[config.mk]
export PLATFORM = asap7
export DESIGN_NAME = id_stage_pipe
export DESIGN_NICKNAME = d
export VERILOG_FILES = /design/src/rtl/id_stage_pipe.sv
export SDC_FILE = /design/constraint.sdc
export NUM_CORES = 1
export LEC_CHECK = 0
export ABC_AREA = 1
export ABC_CLOCK_PERIOD_IN_PS = 210
export BUFFER_PORTS_ARGS = -buffer_cell BUFx2_ASAP7_75t_R
export CAP_MARGIN = 20
export CORE_ASPECT_RATIO = 1.75
export CORE_UTILIZATION = 47
export CORNER = BC
export CTS_CLUSTER_DIAMETER = 25
export DETAILED_ROUTE_END_ITERATION = 10
export PLACE_DENSITY_LB_ADDON = 0.08
export SLEW_MARGIN = 10
export SYNTH_ARGS = -nofsm -noshare
export SYNTH_HDL_FRONTEND = slang
export SYNTH_SLANG_ARGS = --single-unit
[constraint.sdc]
# times in ps, capacitances in fF
create_clock -name clk -period 210 [get_ports clk]
set_input_delay 0 -clock clk [delete_from_list [all_inputs] [get_ports clk]]
set_output_delay 0 -clock clk [all_outputs]
set_load 2 [all_outputs]
[src/rtl/id_stage_pipe.sv]
// RV32I instruction-decode stage. The decode is captured into a main output register.
// A one-entry skid register lets in_ready be a registered signal and never drop an instruction.
module id_stage_pipe #(
  parameter int XLEN     = 32,
  parameter int PC_WIDTH = 32
) (
  input  logic                clk,
  input  logic                rst,
  input  logic                flush,
  input  logic                in_valid,
  output logic                in_ready,
  input  logic [31:0]         in_instr,
  input  logic [PC_WIDTH-1:0] in_pc,
  output logic                out_valid,
  input  logic                out_ready,
  output logic [PC_WIDTH-1:0] out_pc,
  output logic [XLEN-1:0]     out_imm,
  output logic [4:0]          out_rs1,
  output logic [4:0]          out_rs2,
  output logic [4:0]          out_rd,
  output logic [6:0]          out_opcode,
  output logic [2:0]          out_funct3,
  output logic [6:0]          out_funct7,
  output logic [2:0]          out_fmt,
  output logic                out_illegal
);

  localparam logic [2:0] FMT_R   = 3'd0;
  localparam logic [2:0] FMT_I   = 3'd1;
  localparam logic [2:0] FMT_S   = 3'd2;
  localparam logic [2:0] FMT_B   = 3'd3;
  localparam logic [2:0] FMT_U   = 3'd4;
  localparam logic [2:0] FMT_J   = 3'd5;
  localparam logic [2:0] FMT_ILL = 3'd7;

  typedef struct packed {
    logic [PC_WIDTH-1:0] pc;
    logic [XLEN-1:0]     imm;
    logic [4:0]          rs1;
    logic [4:0]          rs2;
    logic [4:0]          rd;
    logic [6:0]          opcode;
    logic [2:0]          funct3;
    logic [6:0]          funct7;
    logic [2:0]          fmt;
    logic                illegal;
  } dec_t;

  dec_t               dec;
  dec_t               main_q;
  dec_t               main_d;
  dec_t               skid_q;
  dec_t               skid_d;
  logic               main_valid_q;
  logic               main_valid_d;
  logic               skid_valid_q;
  logic               skid_valid_d;
  logic               in_ready_q;
  logic               accept;
  logic signed [31:0] imm32;

  // The immediate is built as a 32-bit signed value and then widened by a signed cast.
  // The widening copies instr[31] into bits XLEN-1:32 when XLEN=64.
  always_comb begin
    imm32       = '0;
    dec         = '0;
    dec.pc      = in_pc;
    dec.rs1     = in_instr[19:15];
    dec.rs2     = in_instr[24:20];
    dec.rd      = in_instr[11:7];
    dec.opcode  = in_instr[6:0];
    dec.funct3  = in_instr[14:12];
    dec.funct7  = in_instr[31:25];
    dec.fmt     = FMT_ILL;
    dec.illegal = 1'b1;
    case (in_instr[6:0])
      7'b0110111, 7'b0010111: begin
        dec.fmt = FMT_U;
        imm32   = {in_instr[31:12], 12'b0};
      end
      7'b1101111: begin
        dec.fmt = FMT_J;
        imm32   = {{12{in_instr[31]}}, in_instr[19:12], in_instr[20], in_instr[30:21], 1'b0};
      end
      7'b1100111, 7'b0000011, 7'b0010011, 7'b0001111, 7'b1110011: begin
        dec.fmt = FMT_I;
        imm32   = {{20{in_instr[31]}}, in_instr[31:20]};
      end
      7'b0100011: begin
        dec.fmt = FMT_S;
        imm32   = {{20{in_instr[31]}}, in_instr[31:25], in_instr[11:7]};
      end
      7'b1100011: begin
        dec.fmt = FMT_B;
        imm32   = {{19{in_instr[31]}}, in_instr[31], in_instr[7], in_instr[30:25],
                   in_instr[11:8], 1'b0};
      end
      7'b0110011: dec.fmt = FMT_R;
      default:    dec.fmt = FMT_ILL;
    endcase
    dec.illegal = (dec.fmt == FMT_ILL);
    dec.imm     = XLEN'(imm32);
  end

  assign accept = in_valid & in_ready_q;

  // The skid register is only loaded while in_ready is high, and in_ready is !skid_valid.
  // So an accept and a pending skid entry never compete for the main register.
  always_comb begin
    main_d       = main_q;
    skid_d       = skid_q;
    main_valid_d = main_valid_q;
    skid_valid_d = skid_valid_q;
    if (!main_valid_q || out_ready) begin
      if (skid_valid_q) begin
        main_d       = skid_q;
        main_valid_d = 1'b1;
        skid_valid_d = 1'b0;
      end else if (accept) begin
        main_d       = dec;
        main_valid_d = 1'b1;
      end else begin
        main_valid_d = 1'b0;
      end
    end else if (accept) begin
      skid_d       = dec;
      skid_valid_d = 1'b1;
    end
  end

  always_ff @(posedge clk) begin
    if (rst) begin
      main_q       <= '0;
      skid_q       <= '0;
      main_valid_q <= 1'b0;
      skid_valid_q <= 1'b0;
      in_ready_q   <= 1'b0;
    end else if (flush) begin
      main_valid_q <= 1'b0;
      skid_valid_q <= 1'b0;
      in_ready_q   <= 1'b1;
    end else begin
      main_q       <= main_d;
      skid_q       <= skid_d;
      main_valid_q <= main_valid_d;
      skid_valid_q <= skid_valid_d;
      in_ready_q   <= !skid_valid_d;
    end
  end

  assign in_ready    = in_ready_q;
  assign out_valid   = main_valid_q;
  assign out_pc      = main_q.pc;
  assign out_imm     = main_q.imm;
  assign out_rs1     = main_q.rs1;
  assign out_rs2     = main_q.rs2;
  assign out_rd      = main_q.rd;
  assign out_opcode  = main_q.opcode;
  assign out_funct3  = main_q.funct3;
  assign out_funct7  = main_q.funct7;
  assign out_fmt     = main_q.fmt;
  assign out_illegal = main_q.illegal;

endmodule
**Yosys cells after proc, flatten, opt, wreduce, memory -nomap -nowiden**

Cells that the tools add are included.

- Memories: 0
- Output and inout bits: 102
- Bits in read-only memories: 0
- Input bits: 69
- Bits in writable memories: 0
- Latch bits: 0
- Register bits: 203

- Bitwise operators: 3
- Magnitude comparators: 0
- Eq/ne operators: 12
- Reductions and logical operators: 9
- Add/sub/neg operators: 0
- Multiply operators: 0
- Divide/modulo/power cells: 0
- Mux-type cells: 9
- Shift-type cells: 0

Operators with widths:

| cell | count |
|---|---|
| $mux W100 | 2 |
| $pmux W32 S5 | 1 |
| $eq A7 B7 Y1 const B | 4 |
| $eq A7 B6 Y1 const B | 3 |
| $pmux W3 S6 | 1 |
| $eq A7 B5 Y1 const B | 2 |
| $eq A7 B2 Y1 const B | 1 |
| $eq A7 B4 Y1 const B | 1 |
| $reduce_and A3 Y1 | 2 |
| $mux W1 | 5 |
| $reduce_or A5 Y1 | 1 |
| $reduce_or A2 Y1 | 2 |
| $eq A3 B3 Y1 const B | 1 |
| $logic_not A1 Y1 | 2 |
| $not A1 Y1 | 2 |
| $reduce_bool A2 Y1 | 1 |
| $and A1 B1 Y1 | 1 |
| $logic_or A1 B1 Y1 | 1 |

**Longest topological paths before layout**

Gate-level depths: netlist (run 1).

- Depth in word-level cells: 6
- Gate-level depth with buffers: 10
- Mapped depth without buffers: 10

**Least setup slack after synthesis (run 1)**

No wires, ideal clock.

- Path kind: flip-flop to flip-flop
- From: register main_valid_q (netlist: out_valid)
- To: register main_q, in the netlist out_fmt[1]
- Arrival: 185.9 ps
- Setup time: 15.4 ps
- Data required time: 194.6 ps
- Path buffers: 2
- Stages on the path, launching flop included: 9
- Path slack: 8.7 ps
- Path through: DFFHQNx1 NOR2x1 OR2x2 BUFx2 NOR2x1 INVx1 BUFx2 AO21x1 AOI21x1

- Word-level cells in the longest chain between the ends: 3

RTL lines:

| item | line | text |
|---|---|---|
| start: declaration | 54 | `logic main_valid_q;` |
| start signal: assignment | 145 | `main_valid_q <= main_valid_d;` |
| $logic_not A1 Y1 | 114 | `if (!main_valid_q \|\| out_ready) begin` |
| $logic_or A1 B1 Y1 | 114 |  |
| $reduce_and A3 Y1 (no source line) | - |  |
| end signal: assignment | 143 | `main_q <= main_d;` |
| end: declaration | 50 | `dec_t main_q;` |

Every way passes these cells.
A chain may end at the register's enable or synchronous reset.

**Worst setup path after layout (run 1)**

- From: register main_valid_q (netlist: out_valid)
- To: register skid_q[69] in the netlist's numbering

- Word-level cells in the longest chain between the ends: 4

RTL lines:

| item | line | text |
|---|---|---|
| $logic_not A1 Y1 | 114 |  |
| $logic_or A1 B1 Y1 | 114 |  |
| $not A1 Y1 (no source line) | - |  |
| $reduce_and A3 Y1 (no source line) | - |  |
| end signal: assignment | 144 | `skid_q <= skid_d;` |
| end: declaration | 52 | `dec_t skid_q;` |

Every way passes these cells.

==> results of run 1 <==
-- area by class of cell --
cell class / count / area (µm²)
well taps: 170 / 4.96
clock inverters: 4 / 0.816
inverters: 120 / 5.44
clock buffers: 16 / 4.16
multi-input cells: 715 / 72.9
flip-flops and latches: 203 / 59.2
fillers: 1663 / 116
repair buffers: 518 / 40.2
-- worst max-delay path: stages (launching register included) --
cell      delay [ps]
DFFHQNx1          42
NOR2x1            15
AND2x2            19
AND2x2            18
INVx3             13
BUFx6f            23
NAND2x1            9
OA211x2           27
BUFx2             14
-- routing by layer --
| metal | wire length [µm] | global-route usage | part of all wire | vias up |
|---|---|---|---|---|
| M6 | 0 | 0 | 0 | 0 |
| M7 | 0 | 0 | 0 | - |
| M4 | 265 | 0.0229 | 0.078 | 89 |
| M1 | - | - | - | 4621 |
| M3 | 1740 | 0.222 | 0.51 | 491 |
| M5 | 82 | 0.0228 | 0.024 | 3 |
| M2 | 1310 | 0.236 | 0.39 | 6228 |
-- kinds of logic after synthesis --
group                  count (synthesis)
and+or+nand+nor                      252
buffers and inverters                214
AOI/OAI and AO/OA                    463
DFF                                  203
-- power groups by stage --
stage / clock, mW / sequential (mW) / combinational, mW
floorplan: 0 / 1.58 / 0.275
global placement: 0 / 1.59 / 0.391
detailed placement: 0 / 1.59 / 0.391
CTS: 1.12 / 1.54 / 0.486
global route: 1.15 / 1.54 / 0.521
finish: 1.11 / 1.54 / 0.498
-- cell usage after synthesis (11+ instances only) --
master,instances,area (µm²)
AND2x2,25,2.19
AND3x1,15,1.31
AO21x1,135,11.8
AOI21x1,139,16.2
BUFx2,79,5.76
BUFx3,11,0.962
DFFHQNx1,203,59.2
INVx1,115,5.03
NAND2x1,135,11.8
NOR2x1,46,4.02
OA211x2,61,7.12
OA21x2,98,10.0
OAI21x1,28,3.27
-- state kept, by name (all words and copies together) (netlist names), 5 cells and up --
name / cells
out_pc: 32
skid_q: 100
out_rs1: 5
out_imm: 32
out_funct7: 7
out_rs2: 5
out_opcode: 7
out_rd: 5
-- repair_timing --
action | 4_1_cts | 5_1_grt
setup endpoints to repair | 0 | 36
hold buffers | 287 | 25
hold endpoints to repair | 197 | 32
resized for setup | 0 | 7
setup buffers | 0 | 1
-- stage by stage --
step,setup slack (ps),util
after detailed placement,9.03,0.524
after CTS,15.0,0.609
after floorplan,8.67,-
after global routing,-1.43,0.618
final,8.86,0.618
after global placement,15.6,0.524
-- worst max path at each step --
stage                            start             to  slack (ps)  cells after the start
final                        out_valid     skid_q[69]           9                      8
after global routing      skid_valid_q  out_funct7[5]          -1                      4
after CTS                 skid_valid_q    out_imm[19]          15                      4
after detailed placement  skid_valid_q     out_imm[8]           9                      4
after global placement    skid_valid_q     out_imm[8]          16                      4
after floorplan              out_valid     out_fmt[1]           9                      8
==> flow_summary.ini, run 1 <==
[logic_synthesis]
synthXorXnorAreaFrac = 0
synthFlopType = DFFHQNx1
ys_ff_latch = 203
synth.avg_cell_area_um2 = 0.128
synthSimpleGateAreaFrac = 0.165
synth_comb_area_leader = compound AO/OA/AOI/OAI gates
yosys.area_share.adder = 0
synth_warnings = 1
syn_area_um2 = 145
async_reset_ff_frac = 0
synthCells = 1132
synth_cell_type_count = 31
ys_seq_area_frac = 0.409
synth_compound_gate_area_share = 0.337
syn-num-nets = 1201

[cts]
cts_root_buffer = BUFx8
h-tree-depth = 1
cts_tree = built
cts_made_buffers = 12
clkTransAtPathRegs_ps = 18
cts_num_sinks = 203
clock_latency_ps = 62
cts_buffer_depth = 3

[final_layout]
final_cell_mix = BUFx2 (482), DFFHQNx1 (202), AOI21x1 (139), AO21x1 (135), NAND2x1 (134)
final_common_cell = BUFx2
diodes = 0
area_growth_pct = 29.7
final_area_um2 = 188
drive_gt1_frac = 0.478
instances_no_fill = 1746
nNetsFinal = 1639

[global_route]
grt-ovfl-total = 0
grt_usage = 0.104
grt_pass1_wl_um = 5310
grt_pass1_vias = 10800
grt_max_degree = 145

[critical_path]
path_max_fanout = 36
crit_required_ps = 267
reg2reg_from = out_valid
crit_type = register to register
worst_setup_path_start_kind = register
critPathArrivalTime_ps = 259
worstReg2RegEnd = skid_q[69]
ff2ff_setup_slack_ps = 9
rr_worst_depth = 8
cp-end-kind = register

[placed_design]
dp.cells = 1412
dp_hpwl_um = 2070
dpl_cell_area_um2 = 159
gp_congestion = 0.549
placement.io_buffers = 170

[floorplan]
dieWidth_um = 15.3
start_util = 0.476
core_um2 = 304
num_rows = 85
die_area_um2 = 385
io_pins = 171
floorplan.die.height_um = 25.2

[min_path]
hp-start = in_instr[11]
hold_path_end = out_rd[4]
worstHoldPathType = primary input to register
hold_depth = 7

[sta]
fin_tns_setup_ps = 0
fmax_mhz = 4970
relSlewSlack = 0.533
setup_viol = 0
period_share = 0.958
hold_viol = 0
min_period_ps = 201
worst_hold_slack_ps = 1.14
slew_viol_final = 0
clock_skew_ps = 5.48
tightest_slew_ps = 149
rsz0062_at_grt = yes

[drt]
wl_per_cell_um = 1.95
drcViolationCount = 0
viasPerCell = 6.55
num_vias = 11400
drt_iter0_markers = 205
ant_nets = 0
drt-total-wl_um = 3400
dr.pass1.iters = 4

[power_and_ir_drop]
switching_share = 0.258
power_density_nw_per_um2 = 16800
vdd_drop_max_uv = 6650
leakagePower_nw = 120
p_seq_frac = 0.489
power_frac_clock = 0.352
power.total_mw = 3.14
switching_power_uw = 812
internal_power_mw = 2.33
combinationalPowerShare = 0.158

[run]
maxCapViolCount = 0

[outcome]
outcome = finished, final reports clean
(Power assumes the default switching activity.)
==> run 2: changes to the inputs <==
--- a/config.mk
+++ b/config.mk
@@ -10,6 +10,7 @@
 export BUFFER_PORTS_ARGS = -buffer_cell BUFx2_ASAP7_75t_R
 export CAP_MARGIN = 20
 export CORE_ASPECT_RATIO = 1.75
+export CORE_MARGIN = 1.2
 export CORE_UTILIZATION = 47
 export CORNER = BC
 export CTS_CLUSTER_DIAMETER = 25
==> run 2 against run 1 <==
  * First-iteration DRC count is 4.4% lower
  * Setup slack got worse by 10 ps
  * Critical endpoint is now out_funct3[1]
  * Cell count shrank 0.57%
  * Hold slack lost 5.2 ps
  * Non-clock buffer count decreased by 10
  * Via count is 1.2% lower
  * The flow now finishes with violations (hold timing, setup timing)
  * Design area decreased by 0.89%
  * Critical path depth fell by 1
  * Combinational power decreased by 1%
  * Clock skew up 1.4 ps
  * Total power grew 0.12%
  * Sequential cell count unchanged
==> flow_summary.ini, run 2 (synthesized netlist as in run 1, its figures left out) <==
[drt]
drcViolationCount = 0
ant_nets = 0
viasPerCell = 6.51
wl_per_cell_um = 1.93
drt-total-wl_um = 3350
num_vias = 11300
dr.pass1.iters = 4
drt_iter0_markers = 196

[sta]
min_period_ps = 212
fmax_mhz = 4730
slew_viol_final = 0
rsz0062_at_grt = yes
relSlewSlack = 0.592
clock_skew_ps = 6.85
fin_ws_ps = -1.63
worst_hold_slack_ps = -4.10
hold_viol = 5
period_share = 1.01
setup_viol = 4
tightest_slew_ps = 131

[power_and_ir_drop]
leakagePower_nw = 117
power.total_mw = 3.15
power_density_nw_per_um2 = 16900
vdd_drop_max_uv = 7190

[critical_path]
crit_type = register to register
crit_required_ps = 253
slowest_delay_ps = 58
path_cells = INVx1, NOR2x1, NOR2x2, INVx2, BUFx6f, AO21x1, AOI21x1
worst_setup_path_start_kind = register
crit_family = flip-flops
critPathArrivalTime_ps = 255
crit_slowest_cell = DFFHQNx3
cp-end-kind = register
crit_buf_inv = 3
path_max_fanout = 41

[global_route]
grt_pass1_wl_um = 5370
grtUsagem3 = 0.222
top_usage_layer = M2
gr-usage-m2 = 0.223
grt_pass1_vias = 10900
grt-ovfl-total = 0
grt_max_degree = 61
grt_usage = 0.100
grtUsagem4 = 0.0172

[floorplan]
core_um2 = 302
floorplan.die.height_um = 25.6
start_util = 0.478
num_rows = 85
die_area_um2 = 401
dieWidth_um = 15.7
io_pins = 171

[cts]
cts_num_sinks = 203
cts_root_buffer = BUFx8
clkTransAtPathRegs_ps = 20
cts_tree = built
clock_latency_ps = 64
cts_made_buffers = 12
h-tree-depth = 1
cts_buffer_depth = 3

[placed_design]
dp_hpwl_um = 2110
placement.io_buffers = 170
gp_congestion = 0.539

[final_layout]
fin_util = 0.615
nNetsFinal = 1629
largest_register = skid_q
largest_reg_flops = 100
drive_gt1_frac = 0.477
final_cell_mix = BUFx2 (478), DFFHQNx1 (202), AOI21x1 (139), AO21x1 (135), NAND2x1 (130)
final_common_cell = BUFx2
diodes = 0
area_growth_pct = 28.6

[outcome]
outcome = complete, but fails checks
failed_checks = hold timing, setup timing

[run]
maxCapViolCount = 0

[min_path]
worstHoldPathType = primary input to register
[run 2: cell count changes in the layout (fill, tap and decap cells not counted), moves of 3 or more]
cell and delta:
BUFx2 -4, NAND2x1 -4, NAND2x2 +4, BUFx6f -3
[run 2: per-stage QoR]
step           TNS [ps]  cells  area, µm²  setup WS (ps)  hold WS, ps
6_report          -4.06   1736        186          -1.63        -4.10
2_1_floorplan         0   1132        145           8.67         4.49
4_1_cts               0   1715        184           6.89        -28.4
3_3_place_gp          0   1408        158           13.8         21.5
3_5_place_dp          0   1408        158           12.1         22.3
5_1_grt           -43.2   1736        186          -6.56        0.315
[run 2: final timing paths]
| check | cells past startpoint | slack [ps] | from | endpoint |
|---|---|---|---|---|
| setup / recovery | 7 | -2 | skid_valid_q | out_funct3[1] |
| hold / removal | 6 | -4 | in_instr[20] | skid_q[26] |
| setup reg to reg | 7 | -2 | skid_valid_q | out_funct3[1] |
| hold reg to reg | 1 | 36 | skid_q[17] | skid_q[17] |
[run 2: worst min-delay path, stage by stage]
cell     delay [ps]
BUFx2            10
BUFx2            13
BUFx2            18
INVx1            10
AO21x1           15
AOI21x1           6
[run 2: layer usage]
| layer | vias up | routed length [µm] |
|---|---|---|
| M1 | 4601 | - |
| M2 | 6123 | 1320 |
| M3 | 492 | 1720 |
| M4 | 83 | 213 |
| M5 | 0 | 87 |
| M6 | 0 | 0 |
| M7 | - | 0 |
[run 2: layout make-up]
cell class              instances  area [µm²]
fillers                      1676         116
multi-input cells             715        73.1
flip-flops and latches        203        59.2
repair buffers                508        38.4
inverters                     120        5.42
well taps                     170        4.96
clock buffers                  18        4.34
clock inverters                 2       0.481
[run 2: timing repair]
item / CTS / global route
endpoints found under the hold margin: 196 / 36
endpoints found under the setup margin: 0 / 13
resized for setup: 0 / 9
hold buffers: 287 / 20
setup buffers: 0 / 1
[run 2: report_power, final]
group          leakage (nW)  internal (mW)  switching, mW  total, mW
combinational          79.0          0.250          0.241      0.491
sequential             33.4           1.51         0.0244       1.54
clock                  4.49          0.579          0.540       1.12
total                   117           2.34          0.805       3.15
==> run 3: changes to the inputs <==
--- a/config.mk
+++ b/config.mk
@@ -5,7 +5,6 @@
 export SDC_FILE = /design/constraint.sdc
 export NUM_CORES = 1
 export LEC_CHECK = 0
-export ABC_AREA = 1
 export ABC_CLOCK_PERIOD_IN_PS = 210
 export BUFFER_PORTS_ARGS = -buffer_cell BUFx2_ASAP7_75t_R
 export CAP_MARGIN = 20
==> run 3 against run 2 <==
  * The flow finishes with violations (setup timing)
  * First-iteration DRC count grew 5.1%
  * Sequential share of layout area grew 0.38 points
  * Clock skew shrank 1.9 ps
==> flow_summary.ini, run 3 <==
[power_and_ir_drop]
switching_power_uw = 736
leakagePower_nw = 116
internal_power_mw = 2.25
switching_share = 0.246
vdd_drop_max_uv = 7250
power_density_nw_per_um2 = 16200
combinationalPowerShare = 0.142
power_frac_clock = 0.347
p_seq_frac = 0.511

[global_route]
grt-ovfl-total = 0
grt_usage = 0.102
grt_pass1_vias = 10700
grt_pass1_wl_um = 5370
grt_max_degree = 80

[logic_synthesis]
synth_warnings = 1
async_reset_ff_frac = 0
synth_top_area_share = 0.413
ys_ff_latch = 203
synthFlopType = DFFHQNx1
syn_area_um2 = 143
synth_most_common_cell = DFFHQNx1
synth_common_cells = DFFHQNx1 (203), NAND2x1 (175), OA211x2 (146)
ys_seq_area_frac = 0.413
synthCells = 1046
syn-num-nets = 1115
synth_top_cells_by_area = DFFHQNx1 (41%), OA211x2 (12%), NAND2x1 (11%)
yosysTopAreaCell = DFFHQNx1
synth_cell_type_count = 31
synth.avg_cell_area_um2 = 0.137

[critical_path]
worst_setup_path_start_kind = register
crit_buf_inv = 1
reg2reg_from = skid_valid_q
cp-end-kind = register
crit_slowest_cell = DFFHQNx3
path_max_fanout = 79
crit_family = flip-flops
path_cells = BUFx24, OR3x1, OA211x2, OA21x2
critPathLaunch = skid_valid_q
worstReg2RegEnd = out_imm[12]
crit_required_ps = 265
rr_worst_depth = 4
ff2ff_setup_slack_ps = -9
slowest_delay_ps = 59
critPathArrivalTime_ps = 274
crit_type = register to register

[sta]
rsz0062_at_grt = no
fin_ws_ps = -8.72
min_period_ps = 219
clock_skew_ps = 5.00
setup_viol = 8
fin_tns_setup_ps = -50.6
period_share = 1.04
hold_viol = 0
tightest_slew_ps = 160
slew_viol_final = 0
fmax_mhz = 4570
relSlewSlack = 0.500

[outcome]
outcome = complete, but fails checks
failed_checks = setup timing

[cts]
cts_buffer_depth = 3
cts_tree = built
cts_made_buffers = 11
cts_root_buffer = BUFx8
h-tree-depth = 1
cts_num_sinks = 203
clock_latency_ps = 59
clkTransAtPathRegs_ps = 17

[final_layout]
fin_util = 0.610
final_common_cell = BUFx2
instances_no_fill = 1629
nNetsFinal = 1525
drive_gt1_frac = 0.505
final_cell_mix = BUFx2 (453), DFFHQNx1 (202), NAND2x1 (175), OA211x2 (146), INVx1 (129)
largest_register = skid_q
diodes = 0
largest_reg_flops = 100
area_growth_pct = 28.2

[floorplan]
start_util = 0.476
floorplan.die.height_um = 25.5
die_area_um2 = 398
num_rows = 85
core_um2 = 301
io_pins = 171
dieWidth_um = 15.6

[drt]
drcViolationCount = 0
drt_iter0_markers = 206
drt-total-wl_um = 3450
dr.pass1.iters = 3
route.m4.wl_um = 232
num_vias = 11200
routedLengthm2_um = 1330
wl_per_cell_um = 2.12
wl_m3_um = 1780
viasPerCell = 6.90
ant_nets = 0

[min_path]
hold_path_end = out_opcode[1]
hold_depth = 6
hp-start = in_instr[1]
worstHoldPathType = primary input to register

[placed_design]
gp_congestion = 0.541
dp_hpwl_um = 2160
dp.cells = 1327
placement.io_buffers = 170

[run]
maxCapViolCount = 0
-- run 3: changes by cell type after synthesis, moves of 30 or more --
cell      delta
OA211x2     +85
AOI21x1    -136
NOR2x1      -30
OA21x2      -65
NAND2x1     +40
AO21x1     -115
AOI211x1    +65
-- run 3: metrics by stage --
step	hold slack (ps)	power, mW	setup slack (ps)	area (µm²)
detailed placement	20.0	1.91	14.5	159
finish	0.280	2.99	-8.72	184
global placement	19.3	1.91	16.6	159
CTS	-27.3	2.99	5.59	182
floorplan	4.14	1.79	7.83	143
global route	0.540	3.05	0.0320	184
-- run 3: cells by family after synthesis --
kind of cell    count (synthesis)  share of synthesized area
xor+xnor                        1                    0.00112
simple gates                  269                      0.168
flops                         203                      0.413
compound gates                345                      0.326
buf+inv                       228                     0.0916
-- run 3: worst max path at each step --
stage / depth (start not counted) / to
after CTS: 7 / out_pc[0]
after floorplan: 7 / out_imm[10]
after global placement: 6 / out_imm[14]
after global routing: 5 / skid_q[71]
after detailed placement: 6 / out_imm[14]
final: 4 / out_imm[12]
-- run 3: routing by layer --
metal  track usage  part of all wire
M3           0.224              0.52
M4          0.0190             0.067
M6               0                 0
M5          0.0214             0.030
M2           0.226              0.39
M7               0                 0
-- run 3: area by class of cell --
type,instances,area (µm²)
Timing Repair Buffer,495,38.8
Clock buffer,16,4.07
Sequential cell,203,59.2
Multi-Input combinational cell,615,71.1
Fill cell,1563,117
Tap cell,170,4.96
Inverter,130,5.70
-- run 3: timing repair --
item | 4_1_cts | 5_1_grt
gates resized for setup | 0 | 2
setup buffers | 0 | 2
hold endpoints to repair | 196 | 16
endpoints found under the setup margin | 0 | 21
hold buffers | 269 | 14
-- run 3: worst min-delay path, cell delays in order --
cell and delay, ps:
BUFx2 11, BUFx2 16, BUFx2 15, NAND2x1 6, OA211x2 17, AOI211x1 7
-- run 3: power by group through the flow --
| stage | Sequential [mW] | Combinational [mW] | Clock [mW] |
|---|---|---|---|
| final | 1.53 | 0.423 | 1.04 |
| after global routing | 1.53 | 0.443 | 1.08 |
| after CTS | 1.53 | 0.415 | 1.05 |
| after detailed placement | 1.58 | 0.329 | 0 |
| after global placement | 1.58 | 0.328 | 0 |
| after floorplan | 1.57 | 0.214 | 0 |
